## src/rtl/mtc_builder_sync.sv

```systemverilog
// MTC builder: pairs each SL candidate with its ptcalc thread result.
// Each SL slot buffers one candidate until the thread named by its process
// channel delivers a pT word, or until a programmable timeout expires. It
// then emits one registered MTC word {valid, timeout, pt, slc} on its link.
// Candidates on an out-of-range channel need no pT and pass straight through.
// Saturating counters track pre-empted candidates and unmatched pT strobes.
module mtc_builder_sync #(
    parameter int PTCALC_WIDTH = 64,
    parameter int SLC_WIDTH    = 128,
    parameter int CH_WIDTH     = 2,
    parameter int N_THREADS    = 3,
    parameter int N_SL         = 3,
    parameter int TIMEOUT      = 16,
    parameter int CNT_WIDTH    = 8
) (
    input  logic                                        clock,
    input  logic                                        rst,
    input  logic [N_SL-1:0]                             slc_valid,
    input  logic [N_SL-1:0][SLC_WIDTH-1:0]              slc_data,
    input  logic [N_SL-1:0][CH_WIDTH-1:0]               slc_ch,
    input  logic [N_THREADS-1:0]                        pt_valid,
    input  logic [N_THREADS-1:0][PTCALC_WIDTH-1:0]      pt_data,
    output logic [N_SL-1:0][SLC_WIDTH+PTCALC_WIDTH+1:0] mtc,
    output logic [CNT_WIDTH-1:0]                        preempt_cnt,
    output logic [CNT_WIDTH-1:0]                        orphan_cnt
);

    localparam int MTC_WIDTH = SLC_WIDTH + PTCALC_WIDTH + 2;
    localparam int TMR_WIDTH = 8;               // TIMEOUT is limited to 1..255
    localparam int SUM_WIDTH = CNT_WIDTH + 8;   // counter plus one cycle's increments

    typedef enum logic {
        S_IDLE = 1'b0,
        S_WAIT = 1'b1
    } state_t;

    // Per-slot control state
    state_t                 state  [N_SL];
    logic [TMR_WIDTH-1:0]   timer  [N_SL];
    logic [N_SL-1:0]        bypass;     // held candidate has no thread; emit it next cycle

    // Per-slot candidate buffer
    logic [SLC_WIDTH-1:0]   slc_q  [N_SL];
    logic [CH_WIDTH-1:0]    ch_q   [N_SL];

    // Matching results for the current cycle
    logic [N_SL-1:0]         ch_ok;
    logic [N_SL-1:0]         eligible;
    logic [N_SL-1:0]         slot_match;
    logic [PTCALC_WIDTH-1:0] slot_pt [N_SL];
    logic [N_THREADS-1:0]    taken;
    logic [SUM_WIDTH-1:0]    orphan_n;
    logic [SUM_WIDTH-1:0]    preempt_n;

    function automatic logic [MTC_WIDTH-1:0] mk_word(
        input logic                    to,
        input logic [PTCALC_WIDTH-1:0] pt,
        input logic [SLC_WIDTH-1:0]    slc
    );
        return {1'b1, to, pt, slc};
    endfunction

    function automatic logic [CNT_WIDTH-1:0] sat_add(
        input logic [CNT_WIDTH-1:0] cnt,
        input logic [SUM_WIDTH-1:0] inc
    );
        logic [SUM_WIDTH-1:0] sum;
        sum = SUM_WIDTH'(cnt) + inc;
        if (sum > SUM_WIDTH'({CNT_WIDTH{1'b1}})) begin
            return '1;
        end
        return sum[CNT_WIDTH-1:0];
    endfunction

    // Route each thread strobe to the lowest-index waiting slot on its channel
    // and count the strobes that find no slot plus the slots being pre-empted.
    // NOTE: combinational blocks use blocking '=' and give every output a default first, so no latch is inferred.
    always_comb begin
        taken      = '0;
        slot_match = '0;
        orphan_n   = '0;
        preempt_n  = '0;
        for (int i = 0; i < N_SL; i++) begin
            slot_pt[i]  = '0;
            ch_ok[i]    = int'(slc_ch[i]) < N_THREADS;
            // A slot being pre-empted gives up its claim on this cycle's strobe.
            eligible[i] = (state[i] == S_WAIT) && !bypass[i] && !slc_valid[i];
            if ((state[i] == S_WAIT) && slc_valid[i]) begin
                preempt_n = preempt_n + SUM_WIDTH'(1);
            end
        end
        for (int i = 0; i < N_SL; i++) begin
            for (int t = 0; t < N_THREADS; t++) begin
                if (pt_valid[t] && !taken[t] && eligible[i] && (ch_q[i] == CH_WIDTH'(t))) begin
                    slot_match[i] = 1'b1;
                    slot_pt[i]    = pt_data[t];
                    taken[t]      = 1'b1;
                end
            end
        end
        for (int t = 0; t < N_THREADS; t++) begin
            if (pt_valid[t] && !taken[t]) begin
                orphan_n = orphan_n + SUM_WIDTH'(1);
            end
        end
    end

    // Capture every new candidate; the control FSM decides what it means.
    // NOTE: the candidate buffers are not reset: slot state gates every read, so clearing them buys nothing.
    always_ff @(posedge clock) begin
        for (int i = 0; i < N_SL; i++) begin
            if (slc_valid[i]) begin
                slc_q[i] <= slc_data[i];
                ch_q[i]  <= slc_ch[i];
            end
        end
    end

    // Per-slot IDLE/WAIT FSM with registered MTC output and error counters.
    // NOTE: sequential state uses non-blocking '<=' so every register samples pre-edge values.
    always_ff @(posedge clock) begin
        if (rst) begin
            for (int i = 0; i < N_SL; i++) begin
                state[i] <= S_IDLE;
                timer[i] <= '0;
                bypass[i] <= 1'b0;
                mtc[i]   <= '0;
            end
            preempt_cnt <= '0;
            orphan_cnt  <= '0;
        end else begin
            preempt_cnt <= sat_add(preempt_cnt, preempt_n);
            orphan_cnt  <= sat_add(orphan_cnt, orphan_n);
            for (int i = 0; i < N_SL; i++) begin
                mtc[i] <= '0;
                case (state[i])
                    S_IDLE: begin
                        if (slc_valid[i]) begin
                            if (ch_ok[i]) begin
                                state[i]  <= S_WAIT;
                                timer[i]  <= TMR_WIDTH'(TIMEOUT);
                                bypass[i] <= 1'b0;
                            end else begin
                                mtc[i] <= mk_word(1'b0, '0, slc_data[i]);
                            end
                        end
                    end
                    S_WAIT: begin
                        if (slc_valid[i]) begin
                            // Pre-emption: the old candidate leaves as a timeout word
                            // and the new one occupies the slot; a channel-less new
                            // candidate waits one cycle for the link to free up.
                            mtc[i] <= mk_word(1'b1, '0, slc_q[i]);
                            timer[i]  <= TMR_WIDTH'(TIMEOUT);
                            bypass[i] <= !ch_ok[i];
                        end else if (bypass[i]) begin
                            mtc[i]    <= mk_word(1'b0, '0, slc_q[i]);
                            bypass[i] <= 1'b0;
                            state[i]  <= S_IDLE;
                        end else if (slot_match[i]) begin
                            mtc[i]   <= mk_word(1'b0, slot_pt[i], slc_q[i]);
                            state[i] <= S_IDLE;
                        end else if (timer[i] == TMR_WIDTH'(1)) begin
                            mtc[i]   <= mk_word(1'b1, '0, slc_q[i]);
                            state[i] <= S_IDLE;
                        end else begin
                            timer[i] <= timer[i] - TMR_WIDTH'(1);
                        end
                    end
                    default: state[i] <= S_IDLE;
                endcase
            end
        end
    end

endmodule

```

## config.mk

```make
export PLATFORM = ihp-sg13g2
export DESIGN_NAME = mtc_builder_sync
export DESIGN_NICKNAME = d
export VERILOG_FILES = /design/src/rtl/mtc_builder_sync.sv
export SDC_FILE = /design/constraint.sdc
export NUM_CORES = 1
export LEC_CHECK = 0
export BUFFER_PORTS_ARGS = -buffer_cell sg13g2_buf_4
export CAP_MARGIN = 15
export CORE_MARGIN = 25
export CORE_UTILIZATION = 45
export CTS_CLUSTER_SIZE = 5
export DETAILED_ROUTE_END_ITERATION = 7
export MAX_ROUTING_LAYER = Metal4
export PLACE_DENSITY = 0.77
export SETUP_SLACK_MARGIN = 0.1
export SYNTH_ARGS = -nofsm -noshare
export SYNTH_HDL_FRONTEND = slang
export SYNTH_SLANG_ARGS = --single-unit
export TNS_END_PERCENT = 100
```

## constraint.sdc

```tcl
create_clock -name clock -period 1.45 [get_ports clock]
set_input_delay 0.0725 -clock clock [delete_from_list [all_inputs] [get_ports clock]]
set_output_delay 0.0725 -clock clock [all_outputs]
set_load 0.05 [all_outputs]
```

==> results of run 1 <==
## layout by cell type (no fill, tap or decap), types with 14 or more instances in the layout
master         count
a22oi_1          581
a21oi_2          190
inv_1             32
buf_4           1229
nor2_1           338
dfrbpq_1        1010
buf_8            103
buf_1            329
mux2_1           393
buf_2            106
a21oi_1           44
tiehi           1018
o21ai_1           25
dlygate4sd3_1    588
nand2_1          223
xnor2_1           14
buf_16           367
nor2_2            84
## power breakdown
part / switching [mW] / internal [mW]
sequential: 0.726 / 39.7
clock: 11.9 / 26.5
combinational: 4.07 / 3.94
## worst register-to-register path, stage delays in order, from the launching register on
cell and delay, ns:
dfrbpq_2 0.18, or3_1 0.19, buf_1 0.09, buf_2 0.07, nor3_2 0.13, nor3_2 0.06, and3_1 0.10, nor2_2 0.08
buf_8 0.11, buf_16 0.08, buf_8 0.07, buf_8 0.07, buf_1 0.08, a22oi_1 0.12, nor2_1 0.14
## registers in the layout, summed over array words and instances (netlist names)
| name | count |
|---|---|
| timer | 24 |
| preempt_cnt | 8 |
| orphan_cnt | 8 |
| slc_q | 384 |
| bypass | 3 |
| state | 3 |
| ch_q | 6 |
| mtc | 582 |
## worst max-delay path by stage
| stage | from | to | slack [ns] | cells past startpoint |
|---|---|---|---|---|
| 3_3_place_gp | bypass[0]$_SDFFE_PP0P_ | mtc[13]$_SDFF_PP0_ | -0.17 | 11 |
| 6_report | bypass[0]$_SDFFE_PP0P_ | mtc[84]$_SDFF_PP0_ | -0.29 | 14 |
| 4_1_cts | ch_q[0][0]$_DFFE_PP_ | mtc[95]$_SDFF_PP0_ | -0.18 | 12 |
| 5_1_grt | bypass[0]$_SDFFE_PP0P_ | mtc[84]$_SDFF_PP0_ | -0.38 | 14 |
| 2_1_floorplan | bypass[0]$_SDFFE_PP0P_ | mtc[274]$_SDFF_PP0_ | -0.05 | 12 |
| 3_5_place_dp | bypass[0]$_SDFFE_PP0P_ | mtc[24]$_SDFF_PP0_ | -0.52 | 12 |
## cell families after synthesis
logic type,after synthesis
multiplexers,393
AND/OR/NAND/NOR,773
other,1
buffers and inverters,352
XOR/XNOR,14
AO/OA/AOI/OAI,853
flip-flops,1018
## per-layer routing
metal   vias up  routed length (um)  global-route usage [%]
Metal3     4592              121900                   23.42
Metal4        0               46500                   3.436
Metal2    22910              161000                   45.69
Metal1    18870                   -                       -
Metal5        -                   0                       -
## repair_timing
item,in CTS,in global routing
pin swaps,167,258
setup buffers,55,71
hold buffers,588,0
endpoints found under the setup margin,622,647
endpoints found under the hold margin,976,0
resized for setup,373,369
## metrics by stage
stage	std cells	total power, mW	hold WS (ns)
after floorplan	4421	43.32	0.1719
after detailed placement	5846	45.99	0.2498
final	6830	86.83	0.09865
after global placement	5843	45.83	0.2494
after global routing	6830	88.04	0.02290
after CTS	6755	84.30	0.008445
## cell type report
class	instances	share of cell area [%]
clock inverters	1	0.005537
repair buffers	2457	28.88
clock buffers	265	9.171
flip-flops and latches	1018	38.06
tie cells	1018	5.637
inverters	34	0.1467
multi-input cells	2033	18.09
diodes	4	0.01661
==> key figures, run 1 <==
Run status
  – Status: finished, violations left
  – Failing checks: max-fanout violations, negative setup slack

CTS
  – Worst-Skew Late Latency: 0.43 ns
  – Clock sinks: 1,018
  – Clock transition at path regs: 0.02 ns
  – Max Buffers Root-to-Sink: 4
  – H-tree levels: 5
  – Cts bufs inserted: 253
  – Root buffer cell: buf_16
  – CTS tree: built

Yosys
  – Compound-Gate Fraction of Synth Area: 11.74%
  – Synth top area share: 66.32%
  – Commonest cells in the netlist: dfrbpq_1, a22oi_1, nor2_1, mux2_1, buf_1
  – Register area share after synthesis: 66.32%
  – Post-synthesis average cell area: 22.10 sq um
  – Synth area leaders: dfrbpq_1, mux2_1, a22oi_1
  – Yosys cell types: 32
  – Main combinational cell family by area after synthesis: compound AO/OA/AOI/OAI gates
  – Mux cell area share after synthesis: 9.482%
  – Yosys reg bits: 1,018
  – Xor/xnor cell area share of the yosys netlist: 0.2702%
  – Simple logic cell fraction of the synthesized area: 8.013%
  – Synth Flop Type: dfrbpq_1
  – Mapped Cells: 3,404
  – Yosys top cell by area: dfrbpq_1
  – Synth warn: 3
  – Synthesized cell area: 75,220 sq um
  – Count leader, synth: dfrbpq_1

STA
  – Final hold viol count: 0
  – Max-fanout violation count: 1
  – TNS Setup: -59.74 ns
  – Final setup viols: 583
  – Fin crit period: 1.740 ns
  – Max Clock Freq: 574.6 MHz
  – Worst-Margin Slew: 0.2944 ns
  – Final Skew: 0.01917 ns
  – Fin crit share: 120.0%
  – Max-slew headroom: 88.26%
  – Setup ws final: -0.2904 ns
  – Pins Over Slew Limit: 0
  – RSZ-0062 raised after global routing: yes

Worst hold path
  – Hold crit path type: in2reg
  – HP Start: slc_valid[1]
  – Worst hold path depth: 3
  – Hold Path End: slc_q[0][234]$_DFFE_PP_

Pwr
  – Cell area power density: 662.5 nW/um^2
  – Peak VDD IR: 13.70 mV
  – Pleak: 3830 nW

GRT
  – Vias in the first global route: 42,580
  – Initial antenna violation count: 5
  – Tot GR Track Use: 24.12%
  – First-pass GRT wire length: 406,800 um
  – GRT overflow: 0
  – Pin count of the biggest net entering global routing: 17

Final layout
  – # nets final: 7,405
  – Syn-to-layout area delta: 74.24%
  – Fin util: 79.43%
  – Multi-input logic area: 23,710 sq um
  – Fill count: 4,863
  – Register area: 49,890 sq um
  – Fin area: 131,100 sq um
  – Ratio of cells with drive above 1 in the final layout: 31.09%

Placed design
  – DP Area: 102,500 sq um
  – RePlAce Congestion: 0.8213
  – IO Port Bufs: 1,187
  – Setup Slack @ Placement: -0.5236 ns
  – Hpwl dp: 186,800 um

Floorplan
  – I/O pins: 1,188
  – Die Height: 458.9 um
  – Core area: 165,000 sq um
  – Tap Count: 0
  – Rows: 107
  – DIE AREA: 210,500 sq um
  – Chip width: 458.9 um
  – Initial Utilization: 45.58%

Routing
  – Initial DRC Count: 6,267
  – 1st-pass router iterations: 8
  – Post-DRT Antenna Nets: 0
  – Routed vias: 46,370
  – WL final: 329,400 um
  – Remaining routing DRC violations: 0
  – Via/cell ratio: 6.790
  – DR WL/cell: 48.23 um

Setup path
  – Delay-heaviest family, CP: simple AND/OR/NAND/NOR gates
  – CP Capture Type: flip-flop
  – R2R setup slack: -0.29 ns
  – CP dominant cell by count: buf_8
  – Crit path kind: reg2reg
  – Reg-to-Reg End: mtc[84]$_SDFF_PP0_
  – R2R depth: 14
  – Crit path max-delay cell type: or3_1
  – Data arrival, critical path: 2.02 ns
  – Crit path max fanout: 3
  – Worst r2r src: bypass[0]$_SDFFE_PP0P_
  – CP bufs+invs: 7
  – CP cell instances: or3_1 > buf_1 > buf_2 > nor3_2 > nor3_2 > and3_1 > nor2_2 > buf_8 > buf_16 > buf_8 > buf_8 > buf_1 > a22oi_1 > nor2_1
  – WP data required: 1.73 ns
  – Crit path largest cell delay: 0.19 ns
  – Startpoint types: flip-flop

Flow run
  – Max-cap violations: 0
(Power assumes the default switching activity.)
==> run 2, diff against run 1 <==
--- a/config.mk
+++ b/config.mk
@@ -8,11 +8,12 @@
 export BUFFER_PORTS_ARGS = -buffer_cell sg13g2_buf_4
 export CAP_MARGIN = 15
 export CORE_MARGIN = 25
-export CORE_UTILIZATION = 45
+export CORE_UTILIZATION = 30
 export CTS_CLUSTER_SIZE = 5
 export DETAILED_ROUTE_END_ITERATION = 7
+export GPL_TIMING_DRIVEN = 0
 export MAX_ROUTING_LAYER = Metal4
-export PLACE_DENSITY = 0.77
+export PLACE_DENSITY = 0.56
 export SETUP_SLACK_MARGIN = 0.1
 export SYNTH_ARGS = -nofsm -noshare
 export SYNTH_HDL_FRONTEND = slang
==> key figures, run 2 (same netlist as run 1, synthesis figures left out) <==
Run status
  – Status: finished, violations left
  – Failing checks: max-fanout violations, negative setup slack

Final layout
  – Register area: 49,880 sq um
  – Biggest regs: mtc: 582 flops, slc_q: 384 flops, timer: 24 flops
  – Layout Cells excl Fill: 6,828
  – Max reg flops: 582
  – Commonest cells after routing, fill and taps aside: buf_4, tiehi, dfrbpq_1, dlygate4sd3_1, a22oi_1
  – Syn-to-layout area delta: 69.90%
  – Ratio of cells with drive above 1 in the final layout: 26.20%
  – Fin area: 127,800 sq um
  – Multi-input logic area: 22,520 sq um
  – Fill count: 13,330
  – Reg with most FFs: mtc
  – Leading cell type in the layout, fill and taps excluded: buf_4
  – # nets final: 7,393
  – Fin util: 51.21%

Floorplan
  – Tap Count: 0
  – I/O pins: 1,188
  – Die Height: 550.7 um
  – Rows: 132
  – Initial Utilization: 30.14%
  – Core area: 249,600 sq um
  – Chip width: 550.7 um
  – DIE AREA: 303,300 sq um

Setup path
  – WP data required: 1.77 ns
  – Data arrival, critical path: 2.32 ns
  – Crit path kind: reg2reg
  – Startpoint types: flip-flop
  – R2R depth: 18
  – CP Capture Type: flip-flop
  – Crit path max fanout: 8

GRT
  – Vias in the first global route: 39,970
  – First-pass GRT wire length: 362,100 um
  – GRT overflow: 0
  – Pin count of the biggest net entering global routing: 17
  – Initial antenna violation count: 12
  – Tot GR Track Use: 15.03%

CTS
  – H-tree levels: 5
  – Clock transition at path regs: 0.03 ns
  – Max Buffers Root-to-Sink: 4
  – CTS tree: built
  – Cts bufs inserted: 253
  – Root buffer cell: buf_16
  – Clock sinks: 1,018
  – Worst-Skew Late Latency: 0.45 ns

STA
  – Fin crit period: 2.003 ns
  – RSZ-0062 raised after global routing: yes
  – Pins Over Slew Limit: 0
  – TNS Setup: -212.19 ns
  – Worst-Margin Slew: 0.3398 ns
  – Max-fanout violation count: 2
  – Max-slew headroom: 86.45%
  – Fin crit share: 138.1%
  – Max Clock Freq: 499.4 MHz
  – Final setup viols: 617
  – Setup ws final: -0.5525 ns
  – Final hold viol count: 0
  – Final Skew: 0.01891 ns

Routing
  – Post-DRT Antenna Nets: 0
  – Initial DRC Count: 2,231
  – Remaining routing DRC violations: 0
  – Routed vias: 37,580
  – WL final: 266,100 um
  – 1st-pass router iterations: 5
  – Via/cell ratio: 5.504
  – DR WL/cell: 38.98 um

Placed design
  – DP Area: 101,900 sq um
  – RePlAce Congestion: 0.8028
  – IO Port Bufs: 1,183
  – Placed instance count: 5,866
  – Hpwl dp: 210,700 um

Pwr
  – Cell area power density: 664.9 nW/um^2
  – Pleak: 8907 nW
  – Power Total: 84.98 mW
  – Peak VDD IR: 17.84 mV

Flow run
  – Max-cap violations: 0

Worst hold path
  – Hold crit path type: in2reg
  – Worst hold path depth: 6
[run 2: critical path: stages (launching register included)]
cell and delay [ns]:
dfrbpq_1 0.17, buf_4 0.08, or3_1 0.15, buf_2 0.09, o21ai_1 0.13, buf_2 0.12, nor3_2 0.05, or4_1 0.19
buf_8 0.09, and2_2 0.09, buf_8 0.08, buf_16 0.07, buf_16 0.08, buf_2 0.09, buf_16 0.08, buf_16 0.07
buf_16 0.07, a22oi_1 0.10, nor2_2 0.06
[run 2: report_power, final]
part	internal (mW)	switching [mW]
sequential	39.7	0.501
combinational	3.83	3.50
clock	26.5	10.9
[run 2: area by class of cell]
| class | instances | area share (%) |
|---|---|---|
| Sequential cell | 1018 | 39.03 |
| Timing Repair Buffer | 2127 | 24.77 |
| Multi-Input combinational cell | 2033 | 17.62 |
| Clock buffer | 265 | 9.406 |
| Tie cell | 1018 | 5.781 |
| Buffer | 318 | 3.182 |
| Inverter | 34 | 0.1448 |
| Antenna cell | 14 | 0.05963 |
| Clock inverter | 1 | 0.005679 |
[run 2: final timing paths]
kind	from	slack, ns	end
max	bypass[0]$_SDFFE_PP0P_	-0.55	mtc[420]$_SDFF_PP0_
min reg2reg	timer[1][5]$_SDFFCE_PN0P_	0.31	timer[1][5]$_SDFFCE_PN0P_
min	pt_valid[2]	0.11	mtc[191]$_SDFF_PP0_
max reg2reg	bypass[0]$_SDFFE_PP0P_	-0.55	mtc[420]$_SDFF_PP0_
[run 2: repair_timing]
action,CTS,global route
pin swaps,169,55
resized for setup,320,188
setup endpoints to repair,624,636
hold endpoints to repair,987,0
setup buffers,58,37
hold buffers,587,0
[run 2: through the flow]
stage	setup WS, ns	hold WS [ns]
detailed placement	-1.360	0.2562
CTS	-0.5570	0.01999
finish	-0.5525	0.1079
floorplan	-0.05288	0.1719
global placement	-0.6037	0.2543
global route	-0.6271	0.03022
[run 2: routing by layer]
metal	GRT usage (%)	vias up	part of all wire (%)	routed length, um
Metal4	0.5009	0	3.3	8674
Metal3	19.98	963	51	134800
Metal5	-	-	0	0
Metal2	23.44	17760	46	122700
Metal1	-	18860	-	-
==> run 3, diff against run 2 <==
--- a/config.mk
+++ b/config.mk
@@ -5,13 +5,13 @@
 export SDC_FILE = /design/constraint.sdc
 export NUM_CORES = 1
 export LEC_CHECK = 0
+export ABC_AREA = 0
 export BUFFER_PORTS_ARGS = -buffer_cell sg13g2_buf_4
 export CAP_MARGIN = 15
 export CORE_MARGIN = 25
 export CORE_UTILIZATION = 30
 export CTS_CLUSTER_SIZE = 5
 export DETAILED_ROUTE_END_ITERATION = 7
-export GPL_TIMING_DRIVEN = 0
 export MAX_ROUTING_LAYER = Metal4
 export PLACE_DENSITY = 0.56
 export SETUP_SLACK_MARGIN = 0.1
==> key figures, run 3 (same netlist as run 1, synthesis figures left out) <==
Final layout
  – # nets final: 7,423
  – Syn-to-layout area delta: 72.60%
  – Commonest cells after routing, fill and taps aside: buf_4, tiehi, dfrbpq_1, dlygate4sd3_1, a22oi_1
  – Ratio of cells with drive above 1 in the final layout: 28.51%
  – Fill count: 13,030
  – Max reg flops: 582
  – Leading cell type in the layout, fill and taps excluded: buf_4
  – Biggest regs: mtc: 582 flops, slc_q: 384 flops, timer: 24 flops
  – Reg with most FFs: mtc
  – Fin area: 129,800 sq um

Placed design
  – RePlAce Congestion: 0.8120
  – IO Port Bufs: 1,187
  – Hpwl dp: 197,700 um
  – DP Area: 102,800 sq um

Floorplan
  – I/O pins: 1,188
  – Core area: 249,600 sq um
  – Tap Count: 0
  – DIE AREA: 303,300 sq um
  – Die Height: 550.7 um
  – Chip width: 550.7 um
  – Rows: 132
  – Initial Utilization: 30.14%

Pwr
  – Combinational group share of total power: 8.6%
  – Sw Ratio: 17.33%
  – Clock Power Share: 43.9%
  – Cell area power density: 653.3 nW/um^2
  – Pleak: 8863 nW
  – Int Pwr: 70.11 mW
  – Peak VDD IR: 66.67 mV
  – Sw Pwr: 14.70 mW
  – Seq pwr share: 47.5%

Setup path
  – Crit path kind: reg2reg
  – Delay-heaviest family, CP: simple AND/OR/NAND/NOR gates
  – CP Capture Type: flip-flop
  – WP data required: 1.77 ns
  – Worst r2r src: ch_q[0][0]$_DFFE_PP_
  – Crit path largest cell delay: 0.21 ns
  – Reg-to-Reg End: mtc[275]$_SDFF_PP0_
  – Data arrival, critical path: 1.94 ns
  – R2R depth: 12
  – R2R setup slack: -0.17 ns
  – CP dominant cell by count: nor4_2
  – Crit path max fanout: 7
  – Startpoint types: flip-flop
  – CP bufs+invs: 5
  – Crit path max-delay cell type: nor4_2
  – CP cell instances: or3_1 > buf_2 > nor4_2 > nor4_2 > nor4_2 > a21oi_2 > buf_8 > buf_16 > buf_16 > buf_1 > a22oi_1 > nor2_1

Flow run
  – Max-cap violations: 0

STA
  – Worst-Margin Slew: 0.3131 ns
  – Max-slew headroom: 87.51%
  – Fin crit period: 1.619 ns
  – Setup ws final: -0.1689 ns
  – Final Skew: 0.02019 ns
  – Final setup viols: 581
  – Max-fanout violation count: 1
  – Final hold viol count: 0
  – Max Clock Freq: 617.7 MHz
  – Pins Over Slew Limit: 0
  – Hold WS: 0.1079 ns
  – Fin crit share: 111.6%
  – RSZ-0062 raised after global routing: yes

CTS
  – Clock transition at path regs: 0.02 ns
  – Root buffer cell: buf_16
  – H-tree levels: 5
  – Clock sinks: 1,018
  – Max Buffers Root-to-Sink: 4
  – Worst-Skew Late Latency: 0.45 ns
  – CTS tree: built
  – Cts bufs inserted: 253

Routing
  – 1st-pass router iterations: 5
  – Initial DRC Count: 2,303
  – Remaining routing DRC violations: 0
  – DR WL/cell: 36.41 um
  – Post-DRT Antenna Nets: 0
  – Routed vias: 36,790
  – WL final: 249,400 um
  – Via/cell ratio: 5.370

GRT
  – GRT overflow: 0
  – First-pass GRT wire length: 343,700 um
  – Vias in the first global route: 39,290
  – Pin count of the biggest net entering global routing: 17
  – Tot GR Track Use: 14.09%
  – Initial antenna violation count: 10

Worst hold path
  – Hold crit path type: in2reg
  – Hold Path End: orphan_cnt[0]$_SDFF_PP0_
  – Worst hold path depth: 5
  – HP Start: pt_valid[1]

Run status
  – Status: finished, violations left
  – Failing checks: max-fanout violations, negative setup slack
## run 3: cell types whose count changed in the layout (fill, tap and decap cells not counted), moves of 7 or more
cell           before   now
buf_16            315   350
dlygate4sd3_1     587   602
buf_1             407   363
a21oi_2            21   124
antennanp          14     7
buf_4            1231  1218
buf_8             104    92
buf_2              66   115
a21oi_1           213   110
## run 3: repair_timing
action                                  CTS  global route
pin swaps                               176            85
hold buffers                            587            15
gates cloned                              0             0
hold endpoints to repair                977            17
setup buffers                            59            46
gates resized for setup                 366           138
endpoints found under the setup margin  622           623
## run 3: final cells by class
class	instances	area [sq um]	area share, %
antenna	7	38.10	0.02935
clock buffer	265	12020	9.258
clock inverter	1	7.258	0.005590
inverter	34	185.1	0.1425
multi-input combinational	2033	23100	17.79
sequential	1018	49880	38.42
tie	1018	7388	5.691
timing repair buffer	2475	37210	28.66
## run 3: routing by layer
metal   vias to the layer above  part of all wire [%]  GRT usage, %  wire length [um]
Metal1                    18860                     -             -                 -
Metal2                    17170                    47         21.86            116400
Metal3                      764                    51         19.01            127400
Metal4                        0                   2.3        0.2342              5682
Metal5                        -                     0             -                 0
## run 3: worst max-delay path by stage
stage	startpoint	end	slack, ns	cells past startpoint
2_1_floorplan	bypass[0]$_SDFFE_PP0P_	mtc[274]$_SDFF_PP0_	-0.05	12
3_3_place_gp	slc_valid[1]	mtc[379]$_SDFF_PP0_	-0.39	11
3_5_place_dp	slc_valid[1]	mtc[268]$_SDFF_PP0_	-0.42	11
4_1_cts	ch_q[0][0]$_DFFE_PP_	mtc[478]$_SDFF_PP0_	-0.17	11
5_1_grt	ch_q[0][0]$_DFFE_PP_	mtc[304]$_SDFF_PP0_	-0.27	11
6_report	ch_q[0][0]$_DFFE_PP_	mtc[275]$_SDFF_PP0_	-0.17	12
## run 3: tightest hold or removal path, cell delays in order
cell and delay [ns]:
buf_4 0.07, and4_1 0.13, xnor2_1 0.09, xnor2_1 0.09, a21oi_1 0.05
## run 3: power by group through the flow
stage	clock network, mW	registers (mW)	logic [mW]
after CTS	37.5	40.3	7.12
after detailed placement	0	40.5	5.54
final	37.2	40.3	7.33
after global routing	38.9	40.4	7.84
after floorplan	0	41.1	2.27
after global placement	0	40.5	5.50
## run 3: per-stage QoR
stage,setup slack [ns],total power [mW],TNS (ns),std cells,util (%)
floorplan,-0.05288,43.32,-10.91,4421,-
global placement,-0.3939,45.99,-98.66,5868,41.17
detailed placement,-0.4239,46.05,-110.29,5871,41.18
CTS,-0.1675,84.92,-44.49,6783,51.32
global route,-0.2668,87.06,-96.82,6851,52.02
finish,-0.1689,84.83,-44.37,6851,52.02
